`config.mk`:
```
export PLATFORM = ihp-sg13g2
export DESIGN_NAME = hazard_forward_unit_flat
export DESIGN_NICKNAME = d
export VERILOG_FILES = /design/src/rtl/hazard_pkg.sv /design/src/rtl/hazard_forward_unit_if.sv /design/src/rtl/hazard_slot_pipe.sv /design/src/rtl/hazard_forward_unit.sv /design/src/flat_wrapper.sv
export SDC_FILE = /design/constraint.sdc
export NUM_CORES = 1
export LEC_CHECK = 0
export BUFFER_PORTS_ARGS = -buffer_cell sg13g2_buf_4
export CAP_MARGIN = 30
export CORE_MARGIN = 17
export CORE_UTILIZATION = 31
export DETAILED_ROUTE_END_ITERATION = 10
export HOLD_SLACK_MARGIN = 0.1
export MAX_ROUTING_LAYER = Metal4
export PLACE_DENSITY = 0.59
export SYNTH_ARGS = -nofsm -noshare
export SYNTH_HDL_FRONTEND = slang
export SYNTH_SLANG_ARGS = --single-unit
```
`constraint.sdc`:
```
create_clock -name clk -period 1.89 [get_ports clk]
set_clock_uncertainty 0.2 [all_clocks]
set_input_delay 0.2835 -clock clk [delete_from_list [all_inputs] [get_ports clk]]
set_output_delay 0.2835 -clock clk [all_outputs]
set_load 0.005 [all_outputs]
```
`src/rtl/hazard_pkg.sv`:
```
// Shared types and constants for the hazard/forwarding unit: forward select
// encodings, the shadow slot record and a parameter legality check.
package hazard_pkg;

  localparam int unsigned FWD_RF    = 0;
  localparam int unsigned FWD_EXMEM = 1;
  localparam int unsigned FWD_MEMWB = 2;

  // Slot dest field is sized for the widest supported register address.
  localparam int unsigned SLOT_DEST_W = 8;

  typedef struct packed {
    logic                   valid;
    logic [SLOT_DEST_W-1:0] dest;
    logic                   we;
    logic                   is_load;
  } slot_t;

  function automatic bit params_ok(input int unsigned reg_addr_w,
                                   input int unsigned fwd_depth,
                                   input int unsigned load_lat,
                                   input int unsigned flush_cycles);
    return (reg_addr_w >= 1) && (reg_addr_w <= SLOT_DEST_W) &&
           (fwd_depth >= 1) && (load_lat < fwd_depth) && (flush_cycles >= 1);
  endfunction

endpackage

```
`src/rtl/hazard_forward_unit_if.sv`:
```
// Decode-side / control-side bundle of the hazard unit.
// Optional statistics ports appear when HAZ_STATS_EN is defined.
interface hazard_forward_unit_if #(
  parameter int unsigned REG_ADDR_W = 5,
  parameter int unsigned FWD_DEPTH  = 2
);
  localparam int unsigned FSEL_W = $clog2(FWD_DEPTH + 1);

  logic                  id_valid;
  logic [REG_ADDR_W-1:0] id_rs;
  logic [REG_ADDR_W-1:0] id_rt;
  logic                  id_use_rs;
  logic                  id_use_rt;
  logic [REG_ADDR_W-1:0] id_dest;
  logic                  id_we;
  logic                  id_is_load;
  logic                  ex_br_taken;
  logic [FSEL_W-1:0]     fwd_a;
  logic [FSEL_W-1:0]     fwd_b;
  logic                  stall;
  logic                  bubble;
  logic                  flush;
`ifdef HAZ_STATS_EN
  logic [15:0]           stall_cnt;
  logic [15:0]           flush_cnt_total;

  modport master (
    output id_valid, id_rs, id_rt, id_use_rs, id_use_rt, id_dest, id_we, id_is_load,
           ex_br_taken,
    input  fwd_a, fwd_b, stall, bubble, flush, stall_cnt, flush_cnt_total
  );

  modport slave (
    input  id_valid, id_rs, id_rt, id_use_rs, id_use_rt, id_dest, id_we, id_is_load,
           ex_br_taken,
    output fwd_a, fwd_b, stall, bubble, flush, stall_cnt, flush_cnt_total
  );
`else
  modport master (
    output id_valid, id_rs, id_rt, id_use_rs, id_use_rt, id_dest, id_we, id_is_load,
           ex_br_taken,
    input  fwd_a, fwd_b, stall, bubble, flush
  );

  modport slave (
    input  id_valid, id_rs, id_rt, id_use_rs, id_use_rt, id_dest, id_we, id_is_load,
           ex_br_taken,
    output fwd_a, fwd_b, stall, bubble, flush
  );
`endif

endinterface

```
`src/rtl/hazard_slot_pipe.sv`:
```
// Shadow shift register of in-flight destination info, slot 0 = EX up to
// slot DEPTH = WB; a non-issuing cycle inserts an invalid bubble at slot 0.
module hazard_slot_pipe
  import hazard_pkg::*;
#(
  parameter int unsigned DEPTH = 2
) (
  input  logic  clk,
  input  logic  rst,
  input  logic  issue_i,
  input  slot_t slot_i,
  output slot_t slots_o [DEPTH+1]
);

  slot_t slots_q [DEPTH+1];

  always_ff @(posedge clk or posedge rst) begin
    if (rst) begin
      for (int unsigned k = 0; k <= DEPTH; k++) slots_q[k] <= '0;
    end else begin
      slots_q[0] <= issue_i ? slot_i : '0;
      for (int unsigned k = 1; k <= DEPTH; k++) slots_q[k] <= slots_q[k-1];
    end
  end

  assign slots_o = slots_q;

endmodule

```
`src/rtl/hazard_forward_unit.sv`:
```
// Hazard and forwarding controller: registered ALU forward selects, load-use
// stall/bubble and multi-cycle branch flush. Optional counters: HAZ_STATS_EN.
module hazard_forward_unit
  import hazard_pkg::*;
#(
  parameter int unsigned REG_ADDR_W   = 5,
  parameter int unsigned FWD_DEPTH    = 2,
  parameter int unsigned LOAD_LAT     = 1,
  parameter int unsigned FLUSH_CYCLES = 2
) (
  input  logic                clk,
  input  logic                rst,
  hazard_forward_unit_if.slave bus
);

  localparam int unsigned FSEL_W = $clog2(FWD_DEPTH + 1);
  localparam int unsigned CNT_W  = $clog2(FLUSH_CYCLES) + 1;
  localparam bit PARAMS_OK = params_ok(REG_ADDR_W, FWD_DEPTH, LOAD_LAT, FLUSH_CYCLES);

  if (!PARAMS_OK) begin : g_bad_params
    $error("hazard_forward_unit: illegal parameter combination");
  end

  slot_t             slots [FWD_DEPTH+1];
  slot_t             id_slot;
  logic [FWD_DEPTH-1:0] match_a;
  logic [FWD_DEPTH-1:0] match_b;
  logic              load_hit;
  logic              taken;
  logic              flush_w;
  logic              stall_w;
  logic              issue;
  logic [FSEL_W-1:0] fwd_a_d, fwd_a_q;
  logic [FSEL_W-1:0] fwd_b_d, fwd_b_q;
  logic [CNT_W-1:0]  flush_cnt_d, flush_cnt_q;

  assign id_slot = '{valid:   1'b1,
                     dest:    SLOT_DEST_W'(bus.id_dest),
                     we:      bus.id_we,
                     is_load: bus.id_is_load};

  hazard_slot_pipe #(.DEPTH(FWD_DEPTH)) u_slot_pipe (
    .clk     (clk),
    .rst     (rst),
    .issue_i (issue),
    .slot_i  (id_slot),
    .slots_o (slots)
  );

  // Source matching against forwardable slots; register 0 never matches.
  always_comb begin
    match_a  = '0;
    match_b  = '0;
    load_hit = 1'b0;
    fwd_a_d  = FSEL_W'(FWD_RF);
    fwd_b_d  = FSEL_W'(FWD_RF);
    for (int unsigned j = 0; j < FWD_DEPTH; j++) begin
      match_a[j] = slots[j].valid & slots[j].we & bus.id_use_rs &
                   (bus.id_rs != '0) & (slots[j].dest == SLOT_DEST_W'(bus.id_rs));
      match_b[j] = slots[j].valid & slots[j].we & bus.id_use_rt &
                   (bus.id_rt != '0) & (slots[j].dest == SLOT_DEST_W'(bus.id_rt));
    end
    for (int unsigned j = 0; j < LOAD_LAT; j++) begin
      load_hit = load_hit | ((match_a[j] | match_b[j]) & slots[j].is_load);
    end
    // Walk oldest to youngest so the youngest producer wins.
    for (int j = int'(FWD_DEPTH); j >= 1; j--) begin
      if (match_a[j-1]) fwd_a_d = FSEL_W'(j);
      if (match_b[j-1]) fwd_b_d = FSEL_W'(j);
    end
  end

  assign taken   = bus.ex_br_taken & slots[0].valid;
  assign flush_w = taken | (flush_cnt_q != '0);
  assign stall_w = load_hit & ~flush_w;
  assign issue   = bus.id_valid & ~stall_w & ~flush_w;

  always_comb begin
    flush_cnt_d = flush_cnt_q;
    if (taken) begin
      flush_cnt_d = CNT_W'(FLUSH_CYCLES - 1);
    end else if (flush_cnt_q != '0) begin
      flush_cnt_d = flush_cnt_q - CNT_W'(1);
    end
  end

  always_ff @(posedge clk or posedge rst) begin
    if (rst) begin
      fwd_a_q     <= '0;
      fwd_b_q     <= '0;
      flush_cnt_q <= '0;
    end else begin
      fwd_a_q     <= issue ? fwd_a_d : '0;
      fwd_b_q     <= issue ? fwd_b_d : '0;
      flush_cnt_q <= flush_cnt_d;
    end
  end

  assign bus.fwd_a  = fwd_a_q;
  assign bus.fwd_b  = fwd_b_q;
  assign bus.stall  = stall_w;
  assign bus.bubble = stall_w;
  assign bus.flush  = flush_w;

`ifdef HAZ_STATS_EN
  logic [15:0] stall_cnt_q, flush_tot_q;

  // Saturating event counters.
  always_ff @(posedge clk or posedge rst) begin
    if (rst) begin
      stall_cnt_q <= '0;
      flush_tot_q <= '0;
    end else begin
      if (stall_w && stall_cnt_q != 16'hFFFF) stall_cnt_q <= stall_cnt_q + 16'd1;
      if (flush_w && flush_tot_q != 16'hFFFF) flush_tot_q <= flush_tot_q + 16'd1;
    end
  end

  assign bus.stall_cnt       = stall_cnt_q;
  assign bus.flush_cnt_total = flush_tot_q;
`endif

endmodule

```
`src/flat_wrapper.sv`:
```
// flat-port wrapper written by rule: the top's interface ports become plain ports
module hazard_forward_unit_flat import hazard_pkg::*;
#(
  parameter int unsigned REG_ADDR_W   = 5,
  parameter int unsigned FWD_DEPTH    = 2,
  parameter int unsigned LOAD_LAT     = 1,
  parameter int unsigned FLUSH_CYCLES = 2
)
  (clk, rst, bus_id_valid, bus_id_rs, bus_id_rt, bus_id_use_rs, bus_id_use_rt, bus_id_dest, bus_id_we, bus_id_is_load, bus_ex_br_taken, bus_fwd_a, bus_fwd_b, bus_stall, bus_bubble, bus_flush);
  hazard_forward_unit_if #(.REG_ADDR_W(REG_ADDR_W), .FWD_DEPTH(FWD_DEPTH)) bus_i ();
  input  logic clk;
  input  logic rst;
  input wire logic [$bits(bus_i.id_valid)-1:0] bus_id_valid;
  input wire logic [$bits(bus_i.id_rs)-1:0] bus_id_rs;
  input wire logic [$bits(bus_i.id_rt)-1:0] bus_id_rt;
  input wire logic [$bits(bus_i.id_use_rs)-1:0] bus_id_use_rs;
  input wire logic [$bits(bus_i.id_use_rt)-1:0] bus_id_use_rt;
  input wire logic [$bits(bus_i.id_dest)-1:0] bus_id_dest;
  input wire logic [$bits(bus_i.id_we)-1:0] bus_id_we;
  input wire logic [$bits(bus_i.id_is_load)-1:0] bus_id_is_load;
  input wire logic [$bits(bus_i.ex_br_taken)-1:0] bus_ex_br_taken;
  output wire logic [$bits(bus_i.fwd_a)-1:0] bus_fwd_a;
  output wire logic [$bits(bus_i.fwd_b)-1:0] bus_fwd_b;
  output wire logic [$bits(bus_i.stall)-1:0] bus_stall;
  output wire logic [$bits(bus_i.bubble)-1:0] bus_bubble;
  output wire logic [$bits(bus_i.flush)-1:0] bus_flush;
  assign bus_i.id_valid = bus_id_valid;
  assign bus_i.id_rs = bus_id_rs;
  assign bus_i.id_rt = bus_id_rt;
  assign bus_i.id_use_rs = bus_id_use_rs;
  assign bus_i.id_use_rt = bus_id_use_rt;
  assign bus_i.id_dest = bus_id_dest;
  assign bus_i.id_we = bus_id_we;
  assign bus_i.id_is_load = bus_id_is_load;
  assign bus_i.ex_br_taken = bus_ex_br_taken;
  assign bus_fwd_a = bus_i.fwd_a;
  assign bus_fwd_b = bus_i.fwd_b;
  assign bus_stall = bus_i.stall;
  assign bus_bubble = bus_i.bubble;
  assign bus_flush = bus_i.flush;
  hazard_forward_unit #(.REG_ADDR_W(REG_ADDR_W), .FWD_DEPTH(FWD_DEPTH), .LOAD_LAT(LOAD_LAT), .FLUSH_CYCLES(FLUSH_CYCLES)) u_core (.clk(clk), .rst(rst), .bus(bus_i));
endmodule
```
==> summary.txt, run 1 <==
STA
  – RSZ-0062 raised after global routing: no
  – Relative slew margins: 92.0%
  – Final min period: 1.78 ns
  – Final setup viols: 0
  – Max Clk Rate: 0.561 GHz
  – Final Max Slew Viols: 0
  – Count of final hold-check violations: 0
  – Ratio of final minimum period to clock period: 94.3%
  – Hold Slack: 0.103 ns
  – Total Neg Setup Slack: 0 ns
  – Pins over their fanout limit: 0
  – Worst-margin pin slew: 0.202 ns

Critical path
  – CP Capture Type: primary output
  – R2R depth: 6
  – CP Class: flip-flop to primary output
  – R2R Setup Slk: 0.49 ns
  – Worst EP required: 1.41 ns
  – FF-to-FF Start: u_core.u_slot_pipe.slots_o[24]$_DFF_PP0_
  – Crit Path Max Fanout: 4
  – Reg2Reg Capture Point: u_core.u_slot_pipe.slots_o[22]$_DFF_PP0_
  – Startpoint types: flip-flop
  – WP data arrival: roughly 1.3 ns
  – Setup crit start: u_core.u_slot_pipe.slots_o[24]$_DFF_PP0_
  – Worst setup path endpoint: bus_bubble

Floorplanning
  – CORE AREA: 5380 um^2
  – I/O pin total: 30
  – Initial core utilization: roughly a third
  – Die Wd: ~110 um
  – Tapcell count: 0
  – Rows: 19
  – Die H: 109 um
  – Die ar.: ~12000 um^2

Power and ir drop
  – Worst VDD drop: 6640 uV
  – P per Cell Area: 354 nW/um^2
  – Cell-internal power: 0.793 mW
  – Clk network pwr share: approximately a fifth
  – Combinational fraction of design power: 11.1%
  – Sequential Power Share: between 60% and 70%
  – Switching share of power: 14.9%
  – Leak: around 190 nW
  – P_sw: approximately 0.14 mW

Clock network
  – Post-CTS setup buffers: 0
  – CTS tree: built
  – H-tree Lvls: 2
  – Num Clock Sinks: 21
  – Cts repair resizes: 0
  – Clk slew on worst S/H paths: 0.04 ns
  – Worst-Skew Late Latency: 0.19 ns
  – Hold_buf cts: 21
  – Maximum buffer depth of the clock tree: 2
  – TritonCTS Buffers: 5
  – Root buf cell: buf_4

Cells and area
  – Area Growth Syn to Fin: 49.1%
  – Most frequent cells in the layout: 34 x buf_4, 21 x dlygate4sd3_1, 21 x dfrbpq_1
  – Fill cells: 305
  – Commonest non-fill, non-tap cell in the layout: buf_4
  – Share of post-route cells with drive strength above 1: about a quarter
  – Finished Core Util: between 40% and 50%
  – Final cell count without fillers: around 150
  – Ant. Diodes: 0
  – # nets final: 174

Yosys
  – Yosys warns: 1
  – Synthesized Nets: 115
  – Post-synthesis average cell area: 19.2 um^2
  – Post-synthesis cell type count: 16
  – Register bit total from synthesis: 21
  – Post-synthesis cell area: ~1800 um^2
  – Cells after synthesis: 92
  – Part of the Yosys area used for sequential elements: 58.3%

GRT
  – Initial antenna violation count: 0
  – Pin count of the biggest net entering global routing: 9
  – First-pass GRT wire length: 5280 um
  – GRT overflow: 0
  – Grt Metal2 use: a little over a tenth
  – Routing usage on Metal4: 0.322%
  – GRT Max-Usage Layer: Metal2
  – GR Util All Layers: 5.65%
  – Number of global-route vias before repair: ~870
  – Grt Metal3 use: 5.97%

Worst hold path
  – Hold Path Class: primary input to flip-flop
  – HP Start: bus_id_valid

Detailed routing
  – Metal3 wire length: 1260 um
  – Vias: 763
  – Drt first pass iters: 4
  – DRT iter0 DRCs: 31
  – DR WL/cell: roughly 21 um
  – Drt drc: 0
  – Wire length on Metal2: 1810 um
  – DR vias/cell: 5.02
  – Routed WL: 3160 um
  – Post-DRT Antenna Nets: 0
  – Metal4 routed WL: 88 um

Placed design
  – Dpl hpwl: 2440 um
  – Port bufs: 29
  – Dpl cells: between 100 and 150
  – Routability cong.: 0.627

Status
  – Outcome: finished, final reports clean

Run
  – Max cap viols: 0
-- how the worst min path moves through the flow --
| stage | cells past startpoint | to |
|---|---|---|
| after floorplan | 0 | u_core.u_slot_pipe.slots_o[12]$_DFF_PP0_ |
| after global placement | 0 | u_core.u_slot_pipe.slots_o[12]$_DFF_PP0_ |
| after detailed placement | 0 | u_core.u_slot_pipe.slots_o[12]$_DFF_PP0_ |
| after CTS | 3 | u_core.bus.fwd_b[0]$_DFF_PP0_ |
| after global routing | 3 | u_core.bus.fwd_b[0]$_DFF_PP0_ |
| final | 3 | u_core.bus.fwd_b[0]$_DFF_PP0_ |
-- state kept, by name, indices dropped and copies added, names as in the netlist --
name	flops
u_core.u_slot_pipe.slots_o	15
u_core.bus.fwd_b	2
u_core.bus.fwd_a	2
u_core.flush_cnt_q	2
-- cells in the mapped netlist --
cell      number  share of area (%)
or4_2          3                2.8
nor2b_1        1               0.51
buf_1          2               0.82
o21ai_1        3                1.5
xor2_1         6                4.9
nand3_1        5                2.6
nand4_1        2                1.2
or4_1          1               0.82
and3_1         1               0.72
nor3_1        13                6.7
a21oi_2        1               0.82
dfrbpq_1      21                 58
nor2_1         5                2.1
nand2_1        4                1.6
inv_1         10                3.1
xnor2_1       14                 12
-- per-layer routing --
layer / part of all wire, % / vias up
Metal5: 0 / -
Metal4: 2.8 / 0
Metal3: 40 / 13
Metal2: 57 / 311
Metal1: - / 439
-- worst max-delay path, stage by stage, from the launching register on --
cell      delay [ns]
dfrbpq_1        0.22
xnor2_1         0.11
nand4_1         0.14
or4_2           0.30
a21oi_2         0.08
nor2b_1         0.14
buf_4           0.12
-- logic make-up (layout without fill, tap and decap cells) --
logic type,Yosys count,count (layout),synth area share [%]
XOR/XNOR,20,20,16.4
AND/OR/NAND/NOR,35,35,19.0
AO/OA/AOI/OAI,4,4,2.36
buffers and inverters,12,72,3.91
flip-flops,21,21,58.3
-- power by group through the flow --
stage	logic, mW	registers (mW)	clock network (mW)
floorplan	0.0378	0.637	0
global placement	0.0762	0.639	0
detailed placement	0.0775	0.639	0
CTS	0.104	0.632	0.202
global route	0.113	0.633	0.218
finish	0.104	0.632	0.197
-- metrics by stage --
stage / setup slack (ns) / power [mW] / area, um^2
3_5_place_dp: 0.184 / 0.717 / 2200
2_1_floorplan: 0.290 / 0.674 / 1770
3_3_place_gp: 0.188 / 0.716 / 2200
6_report: 0.107 / 0.933 / 2630
4_1_cts: 0.0888 / 0.938 / 2630
5_1_grt: 0.000666 / 0.965 / 2630
-- cell type report --
cell class                 instances  area, um^2  area share [%]
inverter                          10        54.4            2.07
timing repair buffer              54         793            30.1
clock inverter                     3        16.3           0.620
sequential                        21        1030            39.1
clock buffer                       5        72.6            2.76
multi-input combinational         59         668            25.4
Power figures use the tool's default switching activity.
==> run 2, diff against run 1 <==
--- a/config.mk
+++ b/config.mk
@@ -5,7 +5,7 @@
 export SDC_FILE = /design/constraint.sdc
 export NUM_CORES = 1
 export LEC_CHECK = 0
-export BUFFER_PORTS_ARGS = -buffer_cell sg13g2_buf_4
+export BUFFER_PORTS_ARGS = -buffer_cell sg13g2_buf_2
 export CAP_MARGIN = 30
 export CORE_MARGIN = 17
 export CORE_UTILIZATION = 31
@@ -13,6 +13,7 @@
 export HOLD_SLACK_MARGIN = 0.1
 export MAX_ROUTING_LAYER = Metal4
 export PLACE_DENSITY = 0.59
+export REMOVE_ABC_BUFFERS = 1
 export SYNTH_ARGS = -nofsm -noshare
 export SYNTH_HDL_FRONTEND = slang
 export SYNTH_SLANG_ARGS = --single-unit
==> run 2 against run 1 <==
Register-to-register slack lost 0.02 ns. Flip-flop and latch count is the same. Combinational power shrank 13%. Critical endpoint is now bus_stall. Power shrank 1.7%. Final cell count shrank 2.0%. First-iteration DRC count shrank 6.5%. Hold slack lost 0.0024 ns. Die area is the same.
==> summary.txt, run 2 (synthesized netlist as in run 1, its figures left out) <==
Status
  – Outcome: finished, final reports clean

Clock network
  – H-tree Lvls: 2 (unchanged)
  – Clk slew on worst S/H paths: 0.04 ns (about the same)
  – Maximum buffer depth of the clock tree: 2 (unchanged)
  – Num Clock Sinks: 21 (unchanged)
  – TritonCTS Buffers: 5 (unchanged)
  – Root buf cell: buf_4
  – CTS tree: built
  – Worst-Skew Late Latency: 0.18 ns (about the same)

Critical path
  – CP Capture Type: primary output
  – Worst setup path endpoint: bus_stall
  – WP data arrival: 1.33 ns (+0.03 ns)
  – Crit Path Max Fanout: 3 (-1)
  – Critical Path Max Stage Delay: 0.35 ns (+0.05 ns)
  – CP most frequent cell: buf_2
  – Slowest-stage cell, CP: dlygate4sd3_1
  – CP cell instances: dlygate4sd3_1 > buf_2 > o21ai_1 > or4_2 > a21oi_2 > nor2b_2 > buf_2
  – Startpoint types: primary input
  – Setup crit start: bus_id_use_rt
  – R2R Setup Slk: 0.47 ns (-0.02 ns)
  – Worst EP required: 1.41 ns (about the same)
  – R2R depth: 6 (unchanged)
  – Reg2Reg Capture Point: u_core.u_slot_pipe.slots_o[28]$_DFF_PP0_
  – FF-to-FF Start: u_core.u_slot_pipe.slots_o[27]$_DFF_PP0_
  – CP Class: primary input to primary output

Detailed routing
  – Drt first pass iters: 4 (unchanged)
  – Drt drc: 0 (unchanged)
  – Routed WL: 3040 um (-3.8%)
  – Vias: 789 (+3.4%)
  – DRT iter0 DRCs: 29 (-6.5%)
  – Post-DRT Antenna Nets: 0 (unchanged)
  – DR vias/cell: 5.30 (+5.5%)
  – DR WL/cell: 20.4 um (-1.8%)

Floorplanning
  – I/O pin total: 30 (unchanged)
  – Die H: 109 um (unchanged)
  – Initial core utilization: 32.8% (unchanged)
  – Tapcell count: 0 (unchanged)
  – Rows: 19 (unchanged)
  – Die ar.: 12000 um^2 (unchanged)
  – Die Wd: 109 um (unchanged)
  – CORE AREA: 5380 um^2 (unchanged)

Power and ir drop
  – P_sw: 0.137 mW (-1.8%)
  – Leak: 201 nW (+4.0%)
  – Worst VDD drop: 1550 uV (-77%)
  – Overall power: 0.917 mW (-1.7%)
  – Sequential Power Share: 68.9% (+1.1 points)
  – Switching share of power: 14.9% (-0.016 points)
  – Combinational fraction of design power: 9.8% (-1.3 points)
  – Cell-internal power: 0.780 mW (-1.7%)
  – Clk network pwr share: 21.3% (+0.2 points)
  – P per Cell Area: 379 nW/um^2 (+6.9%)

STA
  – Total Neg Setup Slack: 0 ns (unchanged)
  – Max Clk Rate: 0.551 GHz (-1.7%)
  – Setup WS post-layout: 0.0763 ns (-0.0306 ns)
  – Pins over their fanout limit: 0 (unchanged)
  – Final setup viols: 0 (unchanged)
  – Hold Slack: 0.100 ns (-0.00241 ns)
  – Final Max Slew Viols: 0 (unchanged)
  – Ratio of final minimum period to clock period: 96.0% (+1.6 points)
  – Worst-margin pin slew: 0.217 ns (+0.0156 ns)
  – Count of final hold-check violations: 0 (unchanged)
  – Relative slew margins: 91.3% (-0.62 points)
  – RSZ-0062 raised after global routing: no
  – Final min period: 1.81 ns (+0.0306 ns)

GRT
  – Number of global-route vias before repair: 844 (-2.9%)
  – First-pass GRT wire length: 5180 um (-1.9%)
  – Initial antenna violation count: 0 (unchanged)
  – GR Util All Layers: 5.49% (-0.16 points)
  – GRT overflow: 0 (unchanged)
  – Pin count of the biggest net entering global routing: 9 (unchanged)

Cells and area
  – Commonest non-fill, non-tap cell in the layout: buf_2
  – Most frequent cells in the layout: 29 x buf_2, 21 x dfrbpq_1, 17 x dlygate4sd3_1
  – # nets final: 171 (-1.7%)
  – Fill cells: 315 (+3.3%)
  – Area Growth Syn to Fin: 37.1%
  – Share of post-route cells with drive strength above 1: 26.2% (+1.2 points)
  – Post-route design area: 2420 um^2 (-8.1%)
  – Max reg flops: 15 (unchanged)
  – Ant. Diodes: 0 (unchanged)

Placed design
  – Port bufs: 29 (unchanged)
  – Post-Place Setup Slack: 0.197 ns (+0.0131 ns)
  – Dpl hpwl: 2380 um (-2.6%)
  – Routability cong.: 0.602 (-3.9%)
  – Cell Area, Placed: 2040 um^2 (-7.2%)

Run
  – Max cap viols: 0 (unchanged)

Worst hold path
  – Hold Path Class: flip-flop to flip-flop
-- run 2: cell types whose count changed in the layout (fill, tap and decap cells not counted), sizes merged --
cell | before | now
buf | 38 | 39
dlygate4sd3 | 21 | 17
-- run 2: repair_timing --
action | CTS | global route
hold endpoints to repair | 18 | 0
setup buffers | 0 | 1
hold buffers | 17 | 0
resized for setup | 0 | 1
endpoints found under the setup margin | 0 | 2
-- run 2: cell type report --
cell class / count / area [um^2] / area share, %
repair buffers: 51 / 577 / 23.8
clock buffers: 5 / 72.6 / 3.00
clock inverters: 3 / 16.3 / 0.675
flip-flops and latches: 21 / 1030 / 42.5
inverters: 10 / 54.4 / 2.25
multi-input cells: 59 / 671 / 27.7
-- run 2: layer usage --
metal,vias up,routed length (um),GRT usage (%)
Metal5,-,0,-
Metal4,0,47,0
Metal3,10,1260,5.91
Metal2,346,1730,10.4
Metal1,433,-,-
-- run 2: metrics by stage --
step	util, %	std cells
final	45.0	149
after global routing	45.0	149
after CTS	44.8	148
after detailed placement	38.0	123
after global placement	38.0	123
after floorplan	-	90
-- run 2: power by group through the flow --
stage	Combinational (mW)	Sequential (mW)	Clock (mW)
detailed placement	0.0667	0.639	0
CTS	0.0899	0.632	0.203
floorplan	0.0372	0.637	0
global route	0.0990	0.633	0.223
global placement	0.0653	0.639	0
finish	0.0901	0.632	0.195
-- run 2: how the worst min path moves through the flow --
stage	startpoint	depth (start not counted)	slack (ns)	to
global route	bus_ex_br_taken	3	0.10	u_core.flush_cnt_q[0]$_DFFE_PP0P_
finish	u_core.flush_cnt_q[0]$_DFFE_PP0P_	1	0.10	u_core.flush_cnt_q[1]$_DFFE_PP0P_
CTS	bus_ex_br_taken	3	0.10	u_core.flush_cnt_q[0]$_DFFE_PP0P_
floorplan	u_core.u_slot_pipe.slots_o[23]$_DFF_PP0_	0	-0.007	u_core.u_slot_pipe.slots_o[12]$_DFF_PP0_
global placement	u_core.u_slot_pipe.slots_o[23]$_DFF_PP0_	0	-0.004	u_core.u_slot_pipe.slots_o[12]$_DFF_PP0_
detailed placement	u_core.u_slot_pipe.slots_o[23]$_DFF_PP0_	0	-0.004	u_core.u_slot_pipe.slots_o[12]$_DFF_PP0_
-- run 2: worst max-delay path: cells and delay by family --
kind	cells	cell delay (ns)
buffers and inverters	3	0.51
AOI/OAI and AO/OA	2	0.17
and+or+nand+nor	2	0.38
==> run 3, diff against run 2 <==
--- a/config.mk
+++ b/config.mk
@@ -5,6 +5,7 @@
 export SDC_FILE = /design/constraint.sdc
 export NUM_CORES = 1
 export LEC_CHECK = 0
+export ABC_AREA = 1
 export BUFFER_PORTS_ARGS = -buffer_cell sg13g2_buf_2
 export CAP_MARGIN = 30
 export CORE_MARGIN = 17
@@ -12,7 +13,7 @@
 export DETAILED_ROUTE_END_ITERATION = 10
 export HOLD_SLACK_MARGIN = 0.1
 export MAX_ROUTING_LAYER = Metal4
-export PLACE_DENSITY = 0.59
+export PLACE_DENSITY = 0.58
 export REMOVE_ABC_BUFFERS = 1
 export SYNTH_ARGS = -nofsm -noshare
 export SYNTH_HDL_FRONTEND = slang
==> run 3 against run 2 <==
Core utilization decreased by 2.0 points. Sequential share of layout area decreased by 2.3 points. Critical path depth decreased by 1. Final cell count increased by 8.7%. Synthesized cell count increased by 17%. Via count decreased by 0.63%. Count of clock-buffer cells in the layout unchanged. Largest power group unchanged. Combinational power increased by 15%. Critical endpoint is now bus_bubble. Clock power increased by 3%. Die area increased by 7.4%. Routed wire length increased by 11%. Register-to-register slack improved by 0.06 ns.
==> summary.txt, run 3 <==
Detailed routing
  – DR WL/cell: 20.9 um (+2.4%)
  – DRT iter0 DRCs: 33 (+14%)
  – Vias: 784 (-0.63%)
  – Routed WL: 3390 um (+11%)
  – Post-DRT Antenna Nets: 0 (unchanged)
  – Drt first pass iters: 4 (unchanged)
  – Drt drc: 0 (unchanged)
  – DR vias/cell: 4.84 (-8.6%)

Clock network
  – Root buf cell: buf_4
  – Num Clock Sinks: 21 (unchanged)
  – Clk slew on worst S/H paths: 0.04 ns (about the same)
  – CTS tree: built
  – Maximum buffer depth of the clock tree: 2 (unchanged)
  – H-tree Lvls: 2 (unchanged)
  – Post-CTS setup buffers: 0 (unchanged)
  – TritonCTS Buffers: 5 (unchanged)
  – Cts repair resizes: 0 (unchanged)
  – Worst-Skew Late Latency: 0.19 ns (about the same)

Cells and area
  – Ant. Diodes: 0 (unchanged)
  – Most frequent cells in the layout: 29 x buf_2, 21 x dfrbpq_1, 16 x dlygate4sd3_1
  – Share of post-route cells with drive strength above 1: 38.9% (+13 points)
  – Max reg flops: 15 (unchanged)
  – Area Growth Syn to Fin: 30.9%
  – # nets final: 184 (+7.6%)
  – Finished Core Util: 43.0% (-2.0 points)
  – Commonest non-fill, non-tap cell in the layout: buf_2

Placed design
  – Routability cong.: 0.614 (+1.9%)
  – Port bufs: 29 (unchanged)
  – Dpl hpwl: 2780 um (+17%)

Yosys
  – Post-synthesis average cell area: 18.1 um^2 (-5.6%)
  – Post-synthesis mux area share: 0% (unchanged)
  – Simple-Gate Fraction of Synth Area: 29.4% (+10 points)
  – Register bit total from synthesis: 21 (unchanged)
  – Post-synthesis xor/xnor area fraction: 13.4% (-3.1 points)
  – Most common cell in the synthesized netlist: dfrbpq_1
  – Post-synthesis cell type count: 20 (+4)
  – Yosys warns: 1 (unchanged)
  – Dominant cells by area after synthesis: dfrbpq_1 53%, xnor2_1 11%, nor2b_2 8.4%
  – Cells after synthesis: 108 (+17%)
  – Top FF cell, synth: dfrbpq_1
  – Yosys top cell by area: dfrbpq_1
  – Largest family of logic cells by synthesized area: simple AND/OR/NAND/NOR gates
  – Top cell type's share of synthesized area: 52.6% (-5.7 points)
  – Post-synthesis cell area: 1960 um^2 (+11%)
  – Commonest cells in the netlist: 21 x dfrbpq_1, 15 x xnor2_1, 13 x nor2b_2
  – Part of the Yosys area used for sequential elements: 52.6% (-5.7 points)
  – Compound-cell area share of the yosys netlist: 0.928% (-1.4 points)

STA
  – Final Max Slew Viols: 0 (unchanged)
  – Relative slew margins: 90.5% (-0.85 points)
  – Pins over their fanout limit: 0 (unchanged)
  – Ratio of final minimum period to clock period: 85.0% (-11 points)
  – Hold Slack: 0.100 ns (-0.000169 ns)
  – RSZ-0062 raised after global routing: no
  – Total Neg Setup Slack: 0 ns (unchanged)
  – Final min period: 1.61 ns (-0.208 ns)
  – Worst-margin pin slew: 0.239 ns (+0.0212 ns)
  – Count of final hold-check violations: 0 (unchanged)
  – Final setup viols: 0 (unchanged)
  – Max Clk Rate: 0.623 GHz (+13%)

Critical path
  – R2R depth: 10 (+4)
  – CP Capture Type: primary output
  – CP most frequent cell: buf_2
  – WP data arrival: 1.12 ns (-0.21 ns)
  – Reg2Reg Capture Point: u_core.bus.fwd_b[1]$_DFF_PP0_
  – CP cell instances: dlygate4sd3_1 > buf_2 > nand2_1 > nand3b_1 > nor2_1 > buf_2
  – Slowest-stage cell, CP: dlygate4sd3_1
  – FF-to-FF Start: u_core.u_slot_pipe.slots_o[32]$_DFF_PP0_
  – CP Buf/Inv Count: 3 (unchanged)
  – CP Class: primary input to primary output
  – Crit Path Max Fanout: 3 (unchanged)
  – Critical Path Max Stage Delay: 0.36 ns (about the same)
  – Worst EP required: 1.41 ns (about the same)
  – Startpoint types: primary input
  – R2R Setup Slk: 0.53 ns (+0.06 ns)
  – Critical path's top delay family: buffers and inverters

GRT
  – Pin count of the biggest net entering global routing: 9 (unchanged)
  – First-pass GRT wire length: 5510 um (+6.3%)
  – Initial antenna violation count: 0 (unchanged)
  – GRT overflow: 0 (unchanged)
  – GR Util All Layers: 5.46% (-0.026 points)
  – Number of global-route vias before repair: 914 (+8.3%)

Power and ir drop
  – P per Cell Area: 366 nW/um^2 (-3.4%)
  – Worst VDD drop: 2040 uV (+31%)
  – Leak: 226 nW (+12%)

Floorplanning
  – Die H: 113 um (+3.6%)
  – Tapcell count: 0 (unchanged)
  – Rows: 20 (+1)
  – CORE AREA: 5950 um^2 (+11%)
  – I/O pin total: 30 (unchanged)
  – Initial core utilization: 32.9% (+0.039 points)
  – Die ar.: 12900 um^2 (+7.4%)
  – Die Wd: 113 um (+3.6%)

Run
  – Max cap viols: 0 (unchanged)

Worst hold path
  – Hold depth: 1 (unchanged)
  – Hold Path Class: flip-flop to flip-flop
  – HP Start: u_core.flush_cnt_q[0]$_DFFE_PP0P_
  – WHS Endpoint: u_core.flush_cnt_q[1]$_DFFE_PP0P_

Status
  – Outcome: finished, final reports clean
## run 3: cell count changes after synthesis, moves of 3 or more
cell and change:
nor2_2 +6, or4_2 -3, xor2_1 -3, inv_1 -5, nor2b_2 +13, nand2_2 +7
nand2_1 +8, nor3_1 -11
## run 3: cell type report
class	instances	area [um^2]
fill	376	3390
inverter	7	41.7
multi-input combinational	78	855
sequential	21	1030
clock buffer	5	72.6
clock inverter	3	16.3
timing repair buffer	48	546
## run 3: per-stage QoR
stage,setup WS [ns],power [mW],instance area [um^2],std cells
6_report,0.284,0.937,2560,162
5_1_grt,0.217,0.970,2560,162
4_1_cts,0.268,0.944,2560,162
3_5_place_dp,0.375,0.725,2210,138
3_3_place_gp,0.393,0.724,2210,138
2_1_floorplan,0.685,0.690,1930,106
## run 3: kinds of logic (layout without fill, tap and decap cells)
family | count (synthesis) | in the layout
simple gates | 58 | 58
buf+inv | 9 | 63
xor+xnor | 18 | 18
compound gates | 2 | 2
flops | 21 | 21
## run 3: worst max-delay path by stage
stage	startpoint	endpoint	slack (ns)	cells after the start
finish	bus_ex_br_taken	bus_bubble	0.28	6
global route	bus_ex_br_taken	bus_bubble	0.22	6
CTS	bus_ex_br_taken	bus_bubble	0.27	6
detailed placement	bus_id_rs[0]	u_core.bus.fwd_b[1]$_DFF_PP0_	0.37	10
global placement	bus_id_rs[0]	u_core.bus.fwd_a[1]$_DFF_PP0_	0.39	10
floorplan	bus_id_use_rs	bus_bubble	0.69	7
## run 3: where the power goes
group | internal [mW] | switching (mW)
clock | 0.102 | 0.0977
sequential | 0.623 | 0.00967
combinational | 0.0634 | 0.0407
total | 0.788 | 0.148
## run 3: timing repair
action | 4_1_cts | 5_1_grt
endpoints found under the hold margin | 16 | 0
hold buffers | 16 | 0
setup endpoints to repair | 0 | 0
## run 3: layer usage
layer	up-vias	routed length, um	part of all wire (%)	track usage [%]
Metal1	455	-	-	-
Metal2	323	1860	55	9.64
Metal3	6	1500	44	6.45
Metal4	0	22	0.65	0
Metal5	-	0	0	-
